--- src/rtl/tdm_mux_demux_n_pkg.sv ---
// Shared mode constants and sizing helper for the TDM mux/demux link.
package tdm_pkg;

    localparam int MODE_FIXED = 0;
    localparam int MODE_SKIP  = 1;

    function automatic int sel_width(input int n);
        return (n > 1) ? $clog2(n) : 1;
    endfunction

endpackage

--- src/rtl/tdm_mux_demux_n_rr_slot_counter.sv ---
// Slot pointer and grant generation: fixed rotation or idle-skipping round-robin.
module rr_slot_counter
    import tdm_pkg::*;
#(
    parameter int ID        = 1,
    parameter int CHANNELS  = 4,
    parameter int SKIP_IDLE = 1,
    localparam int SELW     = sel_width(CHANNELS)
) (
    input  logic                clk,
    input  logic                rst,
    input  logic [CHANNELS-1:0] in_valid,
    output logic [SELW-1:0]     grant,
    output logic                grant_vld,
    output logic [CHANNELS-1:0] in_ready,
    output logic [SELW-1:0]     slot
);

    localparam logic [SELW-1:0] LAST = SELW'(CHANNELS - 1);

    logic [SELW-1:0] ptr;
    logic [SELW-1:0] ptr_nxt;
    logic [SELW-1:0] grant_c;
    logic            found;

    // The instance tag carries no function.
    logic unused_id;
    assign unused_id = (ID < 0);

    if (SKIP_IDLE == MODE_SKIP) begin : g_skip
        logic [CHANNELS-1:0] rot;
        int                  off;
        int                  idx;

        // Rotate so bit 0 is the channel at ptr; lowest set bit is the winner.
        always_comb begin
            rot = CHANNELS'({in_valid, in_valid} >> ptr);
            off = 0;
            for (int k = CHANNELS - 1; k >= 0; k--) begin
                if (rot[k]) off = k;
            end
            idx = int'(ptr) + off;
            if (idx >= CHANNELS) idx = idx - CHANNELS;
            found   = |in_valid;
            grant_c = SELW'(idx);
        end
    end else begin : g_fixed
        logic unused_vld;
        assign unused_vld = ^in_valid;
        assign found      = 1'b1;
        assign grant_c    = ptr;
    end

    always_comb begin
        ptr_nxt = ptr;
        if (found) ptr_nxt = (grant_c == LAST) ? '0 : grant_c + 1'b1;
    end

    always_ff @(posedge clk or negedge rst) begin
        if (!rst) ptr <= '0;
        else      ptr <= ptr_nxt;
    end

    assign grant     = grant_c;
    assign grant_vld = rst & found;
    assign in_ready  = grant_vld ? (CHANNELS'(1) << grant_c) : '0;
    assign slot      = ptr;

endmodule

--- src/rtl/tdm_mux_demux_n.sv ---
// N-channel TDM link: slot-granted mux, non-stalling tagged lane, demux with held outputs.
module tdm_mux_demux_n
    import tdm_pkg::*;
#(
    parameter int ID        = 1,
    parameter int WIDTH     = 16,
    parameter int CHANNELS  = 4,
    parameter int STAGES    = 1,
    parameter int SKIP_IDLE = 1,
    localparam int SELW     = sel_width(CHANNELS)
) (
    input  logic                            clk,
    input  logic                            rst,
    input  logic [CHANNELS-1:0][WIDTH-1:0]  in_data,
    input  logic [CHANNELS-1:0]             in_valid,
    output logic [CHANNELS-1:0]             in_ready,
    output logic [CHANNELS-1:0][WIDTH-1:0]  out_data,
    output logic [CHANNELS-1:0]             out_valid,
    output logic [SELW-1:0]                 slot,
    output logic                            busy
);

    typedef struct packed {
        logic             vld;
        logic [SELW-1:0]  ch;
        logic [WIDTH-1:0] data;
    } lane_t;

    logic [SELW-1:0]               grant;
    logic                          grant_vld;
    lane_t                         lane_in;
    lane_t [STAGES-1:0]            lane_p;
    lane_t                         last;
    logic [CHANNELS-1:0][WIDTH-1:0] hold;

    rr_slot_counter #(
        .ID        (ID),
        .CHANNELS  (CHANNELS),
        .SKIP_IDLE (SKIP_IDLE)
    ) u_slot (
        .clk       (clk),
        .rst       (rst),
        .in_valid  (in_valid),
        .grant     (grant),
        .grant_vld (grant_vld),
        .in_ready  (in_ready),
        .slot      (slot)
    );

    // Mux: in_ready is one-hot, so an AND-OR select picks the granted word.
    always_comb begin
        lane_in      = '0;
        lane_in.vld  = grant_vld & (|(in_valid & in_ready));
        lane_in.ch   = grant;
        for (int i = 0; i < CHANNELS; i++) begin
            if (in_ready[i]) lane_in.data = in_data[i];
        end
    end

    // Lane stages p0..p(STAGES-1); never stalls, bubbles travel as vld=0.
    always_ff @(posedge clk or negedge rst) begin
        if (!rst) begin
            lane_p <= '0;
        end else begin
            lane_p[0] <= lane_in;
            for (int s = 1; s < STAGES; s++) lane_p[s] <= lane_p[s-1];
        end
    end

    assign last = lane_p[STAGES-1];

    // Demux: the last stage is shown directly in its delivery cycle, then held.
    always_ff @(posedge clk or negedge rst) begin
        if (!rst) begin
            hold <= '0;
        end else begin
            for (int i = 0; i < CHANNELS; i++) begin
                if (last.vld && (last.ch == SELW'(i))) hold[i] <= last.data;
            end
        end
    end

    always_comb begin
        out_valid = '0;
        out_data  = hold;
        for (int i = 0; i < CHANNELS; i++) begin
            out_valid[i] = last.vld && (last.ch == SELW'(i));
            if (out_valid[i]) out_data[i] = last.data;
        end
    end

    always_comb begin
        busy = 1'b0;
        for (int s = 0; s < STAGES; s++) busy = busy | lane_p[s].vld;
    end

endmodule

--- config.mk ---
export PLATFORM = asap7
export DESIGN_NAME = tdm_mux_demux_n
export DESIGN_NICKNAME = d
export VERILOG_FILES = /design/src/rtl/tdm_mux_demux_n_pkg.sv /design/src/rtl/tdm_mux_demux_n_rr_slot_counter.sv /design/src/rtl/tdm_mux_demux_n.sv
export SDC_FILE = /design/constraint.sdc
export NUM_CORES = 1
export LEC_CHECK = 0
export ABC_AREA = 1
export BUFFER_PORTS_ARGS = -buffer_cell BUFx2_ASAP7_75t_R
export CAP_MARGIN = 30
export CORE_MARGIN = 1
export CORE_UTILIZATION = 49
export CORNER = WC
export CTS_CLUSTER_SIZE = 28
export DETAILED_ROUTE_END_ITERATION = 6
export GPL_TIMING_DRIVEN = 0
export PLACE_DENSITY_LB_ADDON = 0.1
export SYNTH_ARGS = -nofsm -noshare
export SYNTH_HDL_FRONTEND = slang
export SYNTH_SLANG_ARGS = --single-unit
--- constraint.sdc ---
# times in ps, capacitances in fF
create_clock -name clk -period 545 [get_ports clk]
set_input_delay 109 -clock clk [delete_from_list [all_inputs] [get_ports clk]]
set_output_delay 109 -clock clk [all_outputs]
set_load 1 [all_outputs]
Word level (Yosys, flattened, before mapping)
Cells that the tools add are included.
- word-level logic and storage cells: 43
- output and inout bits: 75
- register bits after elaboration: 85
- add/subtract/negate cells: 3
- equality and inequality tests: 4
- mux-type cells: 15
- shift operators: 2
- reduce and logical (&&, ||, !) cells: 7
- magnitude comparators: 1
- bitwise logic cells: 3
- operators by type and width (operator ; number):
    $mux 16 ; 8
    $mux 32 ; 3
    $add 3x32->32 ; 1
    $ge 32x4->1 const B ; 1
    $reduce_or 4->1 ; 2
    $shr 8x2->4 ; 1
    $eq 2x2->1 const B ; 3
    $mux 2 ; 3
    $and 4x4->4 ; 1
    $logic_and 1x1->1 ; 4
    $mux 4 ; 1
    $shl 1x2->4 const A ; 1
    $add 2x1->2 const B ; 1
    $and 1x1->1 ; 2
    $eq 2x1->1 const B ; 1
    $logic_not 2->1 ; 1
    $sub 2x1->2 const B ; 1

Logic depth before layout (Yosys ltp)
Gate-level depths: netlist of the first run.
- depth in word-level cells: 14
- depth in mapped cells: 14

Cells and area by module
A second synthesis of the first run with hierarchy kept.
- cells, all modules: 499
- area, all modules: 71.996 µm²
- modules (own cells, without submodules) (module ; cells each ; area an instance (µm²) ; times used ; seq. area each (µm²)):
    tdm_mux_demux_n ; 420 ; 63.029 ; 1 ; 31.464
    rr_slot_counter ; 79 ; 8.967 ; 1 ; 0.758

Least setup slack after synthesis of the first run
No wires, ideal clock.
- path type: reg2out
- start: register u_slot.ptr[0] (netlist: u_slot.slot[0])
- end: output port in_ready[2]
- arrival time: 459.4 ps
- data required time: 436.0 ps
- cell stages (with the launch flop): 12
- slack: -23.4 ps
- path through: DFFASRHQNx1 > BUFx12f > NOR2x1 > OAI21x1 > NAND2x2 > INVx2 > NAND3x2 > INVx3 > OAI21x1 > AOI21x1 > BUFx6f > BUFx12f
- word-level cells in the longest chain between the ends: 10
- RTL lines (element ; line ; source):
    from (decl) ; tdm_mux_demux_n_rr_slot_counter.sv:21 ; logic [SELW-1:0] ptr;
    from (signal assigned) ; tdm_mux_demux_n_rr_slot_counter.sv:61 ; else ptr <= ptr_nxt;
    $shr 8x2->4 ; tdm_mux_demux_n_rr_slot_counter.sv:37 ; rot = CHANNELS'({in_valid, in_valid} >> ptr);
    $mux 2 ; tdm_mux_demux_n_rr_slot_counter.sv:40 ; if (rot[k]) off = k;
    $mux 32 (3 in series) ; tdm_mux_demux_n_rr_slot_counter.sv:40 ;
    $add 3x32->32 (*) ; tdm_mux_demux_n_rr_slot_counter.sv:42 ; idx = int'(ptr) + off;
    $ge 32x4->1 / $sub 2x1->2 (equally long branches) ; tdm_mux_demux_n_rr_slot_counter.sv:43 ; if (idx >= CHANNELS) idx = idx - CHANNELS;
    $mux 2 (*) ; tdm_mux_demux_n_rr_slot_counter.sv:43 ;
    $shl 1x2->4 (*) ; tdm_mux_demux_n_rr_slot_counter.sv:66 ; assign in_ready = grant_vld ? (CHANNELS'(1) << grant_c) : '0;
    $mux 4 (*) ; tdm_mux_demux_n_rr_slot_counter.sv:66 ;
    to (decl) ; tdm_mux_demux_n.sv:16 ; output logic [CHANNELS-1:0] in_ready,
Every way passes the cells marked *; elsewhere a longest branch is shown, timed or not.

Worst setup path after layout of the first run
Same ends and word-level chain as after synthesis.

==> flow_summary.ini, run 1 <==
[run_status]
status = finished, violations left
violations = setup timing

[sta]
finalCritPeriodShare_pct = 125.7
min_period_ps = 685.3
tightest_slew_ps = 107.9
hold_viol = 0
slew_headroom_pct = 66.27
max_freq_mhz = 1459
finalClockSkew_ps = 5.832
layout_setup_ws_ps = -140.3
slew_viol_final = 0
rsz0062_at_grt = yes
setup_viol = 21

[global_routing]
grt-ovfl-total = 0
grt-busiest-layer = M2
grt_pass1_vias = 4992
gr-usage-m4_pct = 3.622
grt_pass1_wl_um = 2411
grt_use_total_pct = 9.653
grtUsagem3_pct = 19.66
grt_use_m2_pct = 20.11
grt_max_degree = 38

[placement]
gp_congestion = 0.5722
pre_cts_ws_ps = -88.90
io_buffer_count = 144
place_hpwl_um = 1200
place_area_um2 = 88.82
place_inst = 789

[drt]
wl_per_cell_um = 1.809
wl_um = 1552
postRouteAntennaNets = 0
firstDrtPassIters = 3
drt_iter0_drc = 50
drcViolationCount = 0
vias = 5038
routed_via_density = 5.872

[die]
std_cell_rows = 44
dieArea_um2 = 198.1
dieWidth_um = 14.07
io_pins = 145
core_um2 = 143.1
initial_core_util_pct = 49.94
die_h_um = 14.07

[hold_path]
min_path_type = input port to async pin

[synthesis]
seq_area_frac_synth_pct = 45.10
synth_top_area_share_pct = 45.10
synth_area_leader_cell = DFFASRHQNx1
ys_ff_latch = 85
yosys_most_used_dff = DFFASRHQNx1
synth.most_common_cell = DFFASRHQNx1
synth.distinct_cells = 30
syn_area_um2 = 71.44
async_reset_ff_share_pct = 100.0
synth.area.top_cells = DFFASRHQNx1 45%, NOR2x1 10%, AO21x1 8.1%
yosys-top-cells-count = 85 x DFFASRHQNx1, 82 x NOR2x1, 66 x AO21x1
synth_area_per_cell_um2 = 0.1517
yosys_warnings = 1
syn_inst = 471

[clock_network]
htreeDepth = 3
clk_pin_slew_worst_paths_ps = 36
cts_max_path_buffers = 2
numCtsBuffers = 9
cts_tree = done
insertion_delay_ps = 91
cts-root-buf = BUFx4
cts.sinks = 85

[cells_and_area]
layout-drive-gt1-share_pct = 39.35
fin_cells = 858
final_area_um2 = 99.95
area_growth_pct = 39.90
final_util_pct = 69.86
antenna_cells = 0
fin_nets = 835

[setup_path]
crit_chain = BUFx12 > NAND2x2 > INVx2 > OAI21x1 > NAND2x2 > AOI21x1 > AND2x4 > BUFx3 > OAI21x1 > AOI21x1 > BUFx12f > BUFx6f
crit_required_ps = 436
max_stage_delay_ps = 119
path_class = flop to output pin
arrival_ps = 576
critPathSlowestCell = DFFASRHQNx1
crit_family = buffers and inverters
rrSetupSlack_ps = -77
startpoint_type = flop
worst-path-buf-inv = 5
worst_setup_path_end_kind = output pin
cp_max_fo = 5

[power]
ir_worst_vdd_uv = 3350
total_power_w = 0.001061
p_leak_nw = 1153
p_per_area_nw_per_um2 = 10610

[flow_run]
maxCapViolations = 0
[layout make-up]
type	instances	area [um^2]
buffer	26	5.249
clock buffer	12	1.502
clock inverter	4	0.3353
fill	754	43.11
inverter	67	3.339
multi-input combinational	291	33.50
sequential	85	32.22
tap	88	2.566
tie	85	3.718
timing repair buffer	200	17.51
[cells in the final DEF, fill, tap and decap left out, drive strengths merged]
cell,Yosys,layout
NOR2,88,88
AND3,5,5
NAND2,42,42
TIEHI,1,85
INV,67,71
OAI22,1,1
AOI21,16,16
BUF,27,238
AND2,9,9
NOR3,32,32
AND4,1,1
NAND3,13,13
DFFASRHQN,85,85
OAI21,18,18
AO21,66,66
[cell families (layout without fill, tap and decap cells)]
family / after synthesis / after routing / synth area share (%)
DFF: 85 / 85 / 45.10
AOI/OAI and AO/OA: 101 / 101 / 13.84
other: 1 / 85 / 0.06122
buffers and inverters: 94 / 309 / 9.122
and+or+nand+nor: 190 / 190 / 31.88
[per-layer routing]
| metal | wire length (um) | vias to the layer above |
|---|---|---|
| M7 | 0 | - |
| M6 | 0 | 0 |
| M5 | 83 | 0 |
| M4 | 156 | 76 |
| M3 | 778 | 280 |
| M2 | 534 | 2717 |
| M1 | - | 1965 |
[what timing repair did]
| item | CTS | global route |
|---|---|---|
| pin swaps | 13 | 19 |
| gates resized for setup | 69 | 71 |
| cloned | 5 | 3 |
| setup buffers | 22 | 24 |
| endpoints found under the setup margin | 84 | 71 |
| hold buffers | 0 | 0 |
[flip-flops by register name, indices dropped and copies added, names as in the netlist]
name and cells:
lane_p 18, hold 64, busy 1, u_slot.slot 2
[power by group]
group	leakage [nW]	internal [W]	total (W)	switching [W]
Sequential	179	0.000224	0.000252	0.0000277
Clock	31.9	0.0000430	0.0000906	0.0000476
Combinational	943	0.000360	0.000718	0.000357
Total	1150	0.000627	0.00106	0.000432
[worst paths after layout]
| kind | startpoint | depth (start not counted) | endpoint |
|---|---|---|---|
| max in group asynchronous | rst | 2 | hold[2] |
| setup / recovery | u_slot.slot[0] | 12 | in_ready[2] |
| setup reg to reg | u_slot.slot[0] | 14 | lane_p[13] |
| hold reg to reg | hold[4] | 2 | hold[4] |
| hold / removal | rst | 1 | lane_p[8] |
| min in group clk | in_data[44] | 3 | lane_p[12] |
[metrics by stage]
step | TNS [ps] | hold WS, ps
detailed placement | -547.8 | 107.8
global route | -2064 | 23.83
CTS | -1632 | 25.62
finish | -1520 | 28.48
floorplan | -54.00 | 80.75
global placement | -2987 | 108.5
Power figures use the tool's default switching activity.
==> run 2: changes to the inputs <==
--- a/config.mk
+++ b/config.mk
@@ -5,11 +5,10 @@
 export SDC_FILE = /design/constraint.sdc
 export NUM_CORES = 1
 export LEC_CHECK = 0
-export ABC_AREA = 1
 export BUFFER_PORTS_ARGS = -buffer_cell BUFx2_ASAP7_75t_R
 export CAP_MARGIN = 30
 export CORE_MARGIN = 1
-export CORE_UTILIZATION = 49
+export CORE_UTILIZATION = 47
 export CORNER = WC
 export CTS_CLUSTER_SIZE = 28
 export DETAILED_ROUTE_END_ITERATION = 6
==> flow_summary.ini, run 2 <==
[run_status]
status = finished, violations left
violations = setup timing

[setup_path]
crit_chain = BUFx6f > OA21x2 > OR3x1 > AND3x1 > BUFx3 > AND2x4 > BUFx6f
cp_max_fo = 10
arrival_ps = 477
max_stage_delay_ps = 118
worst_setup_path_end_kind = output pin
critPathSlowestCell = DFFASRHQNx1
path_common_cell = BUFx6f
crit_required_ps = 436
path_class = flop to output pin
crit_family = simple AND/OR/NAND/NOR gates
worst-path-buf-inv = 3
startpoint_type = flop

[power]
switching_share_pct = 33.38
p_sw_w = 0.0002815
p_per_area_nw_per_um2 = 9852
p_leak_nw = 974.0
seqPwrFrac_pct = 35.7
internal_power_w = 0.0005609
ir_worst_vdd_uv = 6360
p_comb_share_pct = 53.3
power_frac_clock_pct = 11.0

[drt]
wl_um = 1376
drt_iter0_drc = 88
firstDrtPassIters = 4
drcViolationCount = 0
postRouteAntennaNets = 0
routed_via_density = 6.218
vias = 4471
wirelength_m2_um = 472
dr_wl_m4_um = 181
wl_per_cell_um = 1.914
m3_length_um = 676

[sta]
rsz0062_at_grt = yes
finalCritPeriodShare_pct = 107.6
setup_viol = 35
min_period_ps = 586.3
slew_viol_final = 0
slew_headroom_pct = 69.96
max_freq_mhz = 1706
finalClockSkew_ps = 5.579
layout_setup_ws_ps = -41.30
hold_viol = 0
tightest_slew_ps = 96.13

[clock_network]
cts_hold_buf = 0
cts_max_path_buffers = 2
cts.sinks = 85
insertion_delay_ps = 91
clk_pin_slew_worst_paths_ps = 36
cts-root-buf = BUFx4
numCtsBuffers = 9
cts_tree = done
htreeDepth = 3

[die]
dieWidth_um = 13.07
std_cell_rows = 40
io_pins = 145
dieArea_um2 = 170.8
initial_core_util_pct = 48.39
core_um2 = 119.0
die_h_um = 13.07

[placement]
place_hpwl_um = 1022
place_area_um2 = 74.68
io_buffer_count = 143
gp_congestion = 0.5730
pre_cts_ws_ps = -16.10

[cells_and_area]
fin_nets = 705
final_common_cell = BUFx2
final_area_um2 = 85.60
antenna_cells = 0
regMostFlops = hold
area_growth_pct = 48.67
layout-drive-gt1-share_pct = 55.24
largest_register_ffs = 64
final_cell_mix = 162 x BUFx2, 85 x DFFASRHQNx1, 85 x TIEHIx1

[synthesis]
ys_ff_latch = 85
yosys_warnings = 1
synth_area_per_cell_um2 = 0.1729
synth_top_area_share_pct = 55.96
synth.most_common_cell = DFFASRHQNx1
synth.distinct_cells = 27
synth.area.top_cells = DFFASRHQNx1 56%, AOI21x1 13%, AND2x2 12%
syn_inst = 333
async_reset_ff_share_pct = 100.0
syn_area_um2 = 57.58
yosys-top-cells-count = 85 x DFFASRHQNx1, 78 x AND2x2, 64 x AOI21x1
seq_area_frac_synth_pct = 55.96
yosys_most_used_dff = DFFASRHQNx1
synth_area_leader_cell = DFFASRHQNx1

[global_routing]
grt_pass1_wl_um = 2223
grt_use_total_pct = 10.20
grt_max_degree = 40
grt_pass1_vias = 4439
grt-ovfl-total = 0

[flow_run]
maxCapViolations = 0

[hold_path]
min_path_type = input port to async pin
-- run 2: final timing paths --
path | start | end | slack [ps] | cells past startpoint
worst min-delay path | rst | hold[16] | 19 | 1
max in group asynchronous | rst | hold[46] | 389 | 3
worst min register to register | hold[38] | hold[38] | 78 | 1
worst max register to register | u_slot.slot[0] | lane_p[3] | 22 | 10
min in group clk | in_data[9] | lane_p[9] | 51 | 2
worst max-delay path | u_slot.slot[1] | in_ready[1] | -41 | 7
-- run 2: layer usage --
| layer | part of all wire, % | global-route usage, % |
|---|---|---|
| M7 | 0 | 0 |
| M6 | 0 | 0 |
| M5 | 3.3 | 3.344 |
| M4 | 13 | 4.833 |
| M3 | 49 | 19.67 |
| M2 | 34 | 22.63 |
-- run 2: what timing repair did --
| item | in CTS | in global routing |
|---|---|---|
| endpoints found under the hold margin | 0 | 0 |
| pin swaps | 6 | 3 |
| endpoints found under the setup margin | 72 | 55 |
| gates cloned | 2 | 0 |
| gates resized for setup | 125 | 17 |
| setup buffers | 42 | 20 |
-- run 2: layout make-up --
type,instances,area (um^2)
flip-flops and latches,85,32.22
inverters,16,0.9769
clock inverters,2,0.1458
repair buffers,209,17.34
fillers,552,33.37
multi-input cells,210,24.48
tie cells,85,3.718
well taps,80,2.333
clock buffers,13,1.706
plain buffers,19,2.683
-- run 2: kinds of logic after synthesis --
logic type	after synthesis	share of synthesized area, %
adders and majority gates	1	0.2279
other	1	0.07597
buffers and inverters	37	4.963
DFF	85	55.96
AOI/OAI and AO/OA	110	23.30
and+or+nand+nor	99	15.47
-- run 2: metrics by stage --
| stage | utilization [%] | hold WS [ps] | instances | total power (W) | TNS (ps) |
|---|---|---|---|---|---|
| global route | 71.95 | 12.61 | 719 | 0.0008784 | -978.2 |
| detailed placement | 62.77 | 79.25 | 642 | 0.0006473 | -16.10 |
| CTS | 70.20 | 17.50 | 700 | 0.0008166 | -305.3 |
| floorplan | - | 80.75 | 417 | 0.0005184 | 0 |
| finish | 71.95 | 19.10 | 719 | 0.0008434 | -328.7 |
| global placement | 62.21 | 78.98 | 640 | 0.0006416 | -2866 |
-- run 2: power groups by stage --
stage                      clock, W  combinational [W]  sequential [W]
after floorplan                   0           0.000226        0.000292
after global placement            0           0.000342        0.000299
after detailed placement          0           0.000347        0.000301
after CTS                 0.0000938           0.000423        0.000300
after global routing      0.0000990           0.000474        0.000306
final                     0.0000929           0.000449        0.000301
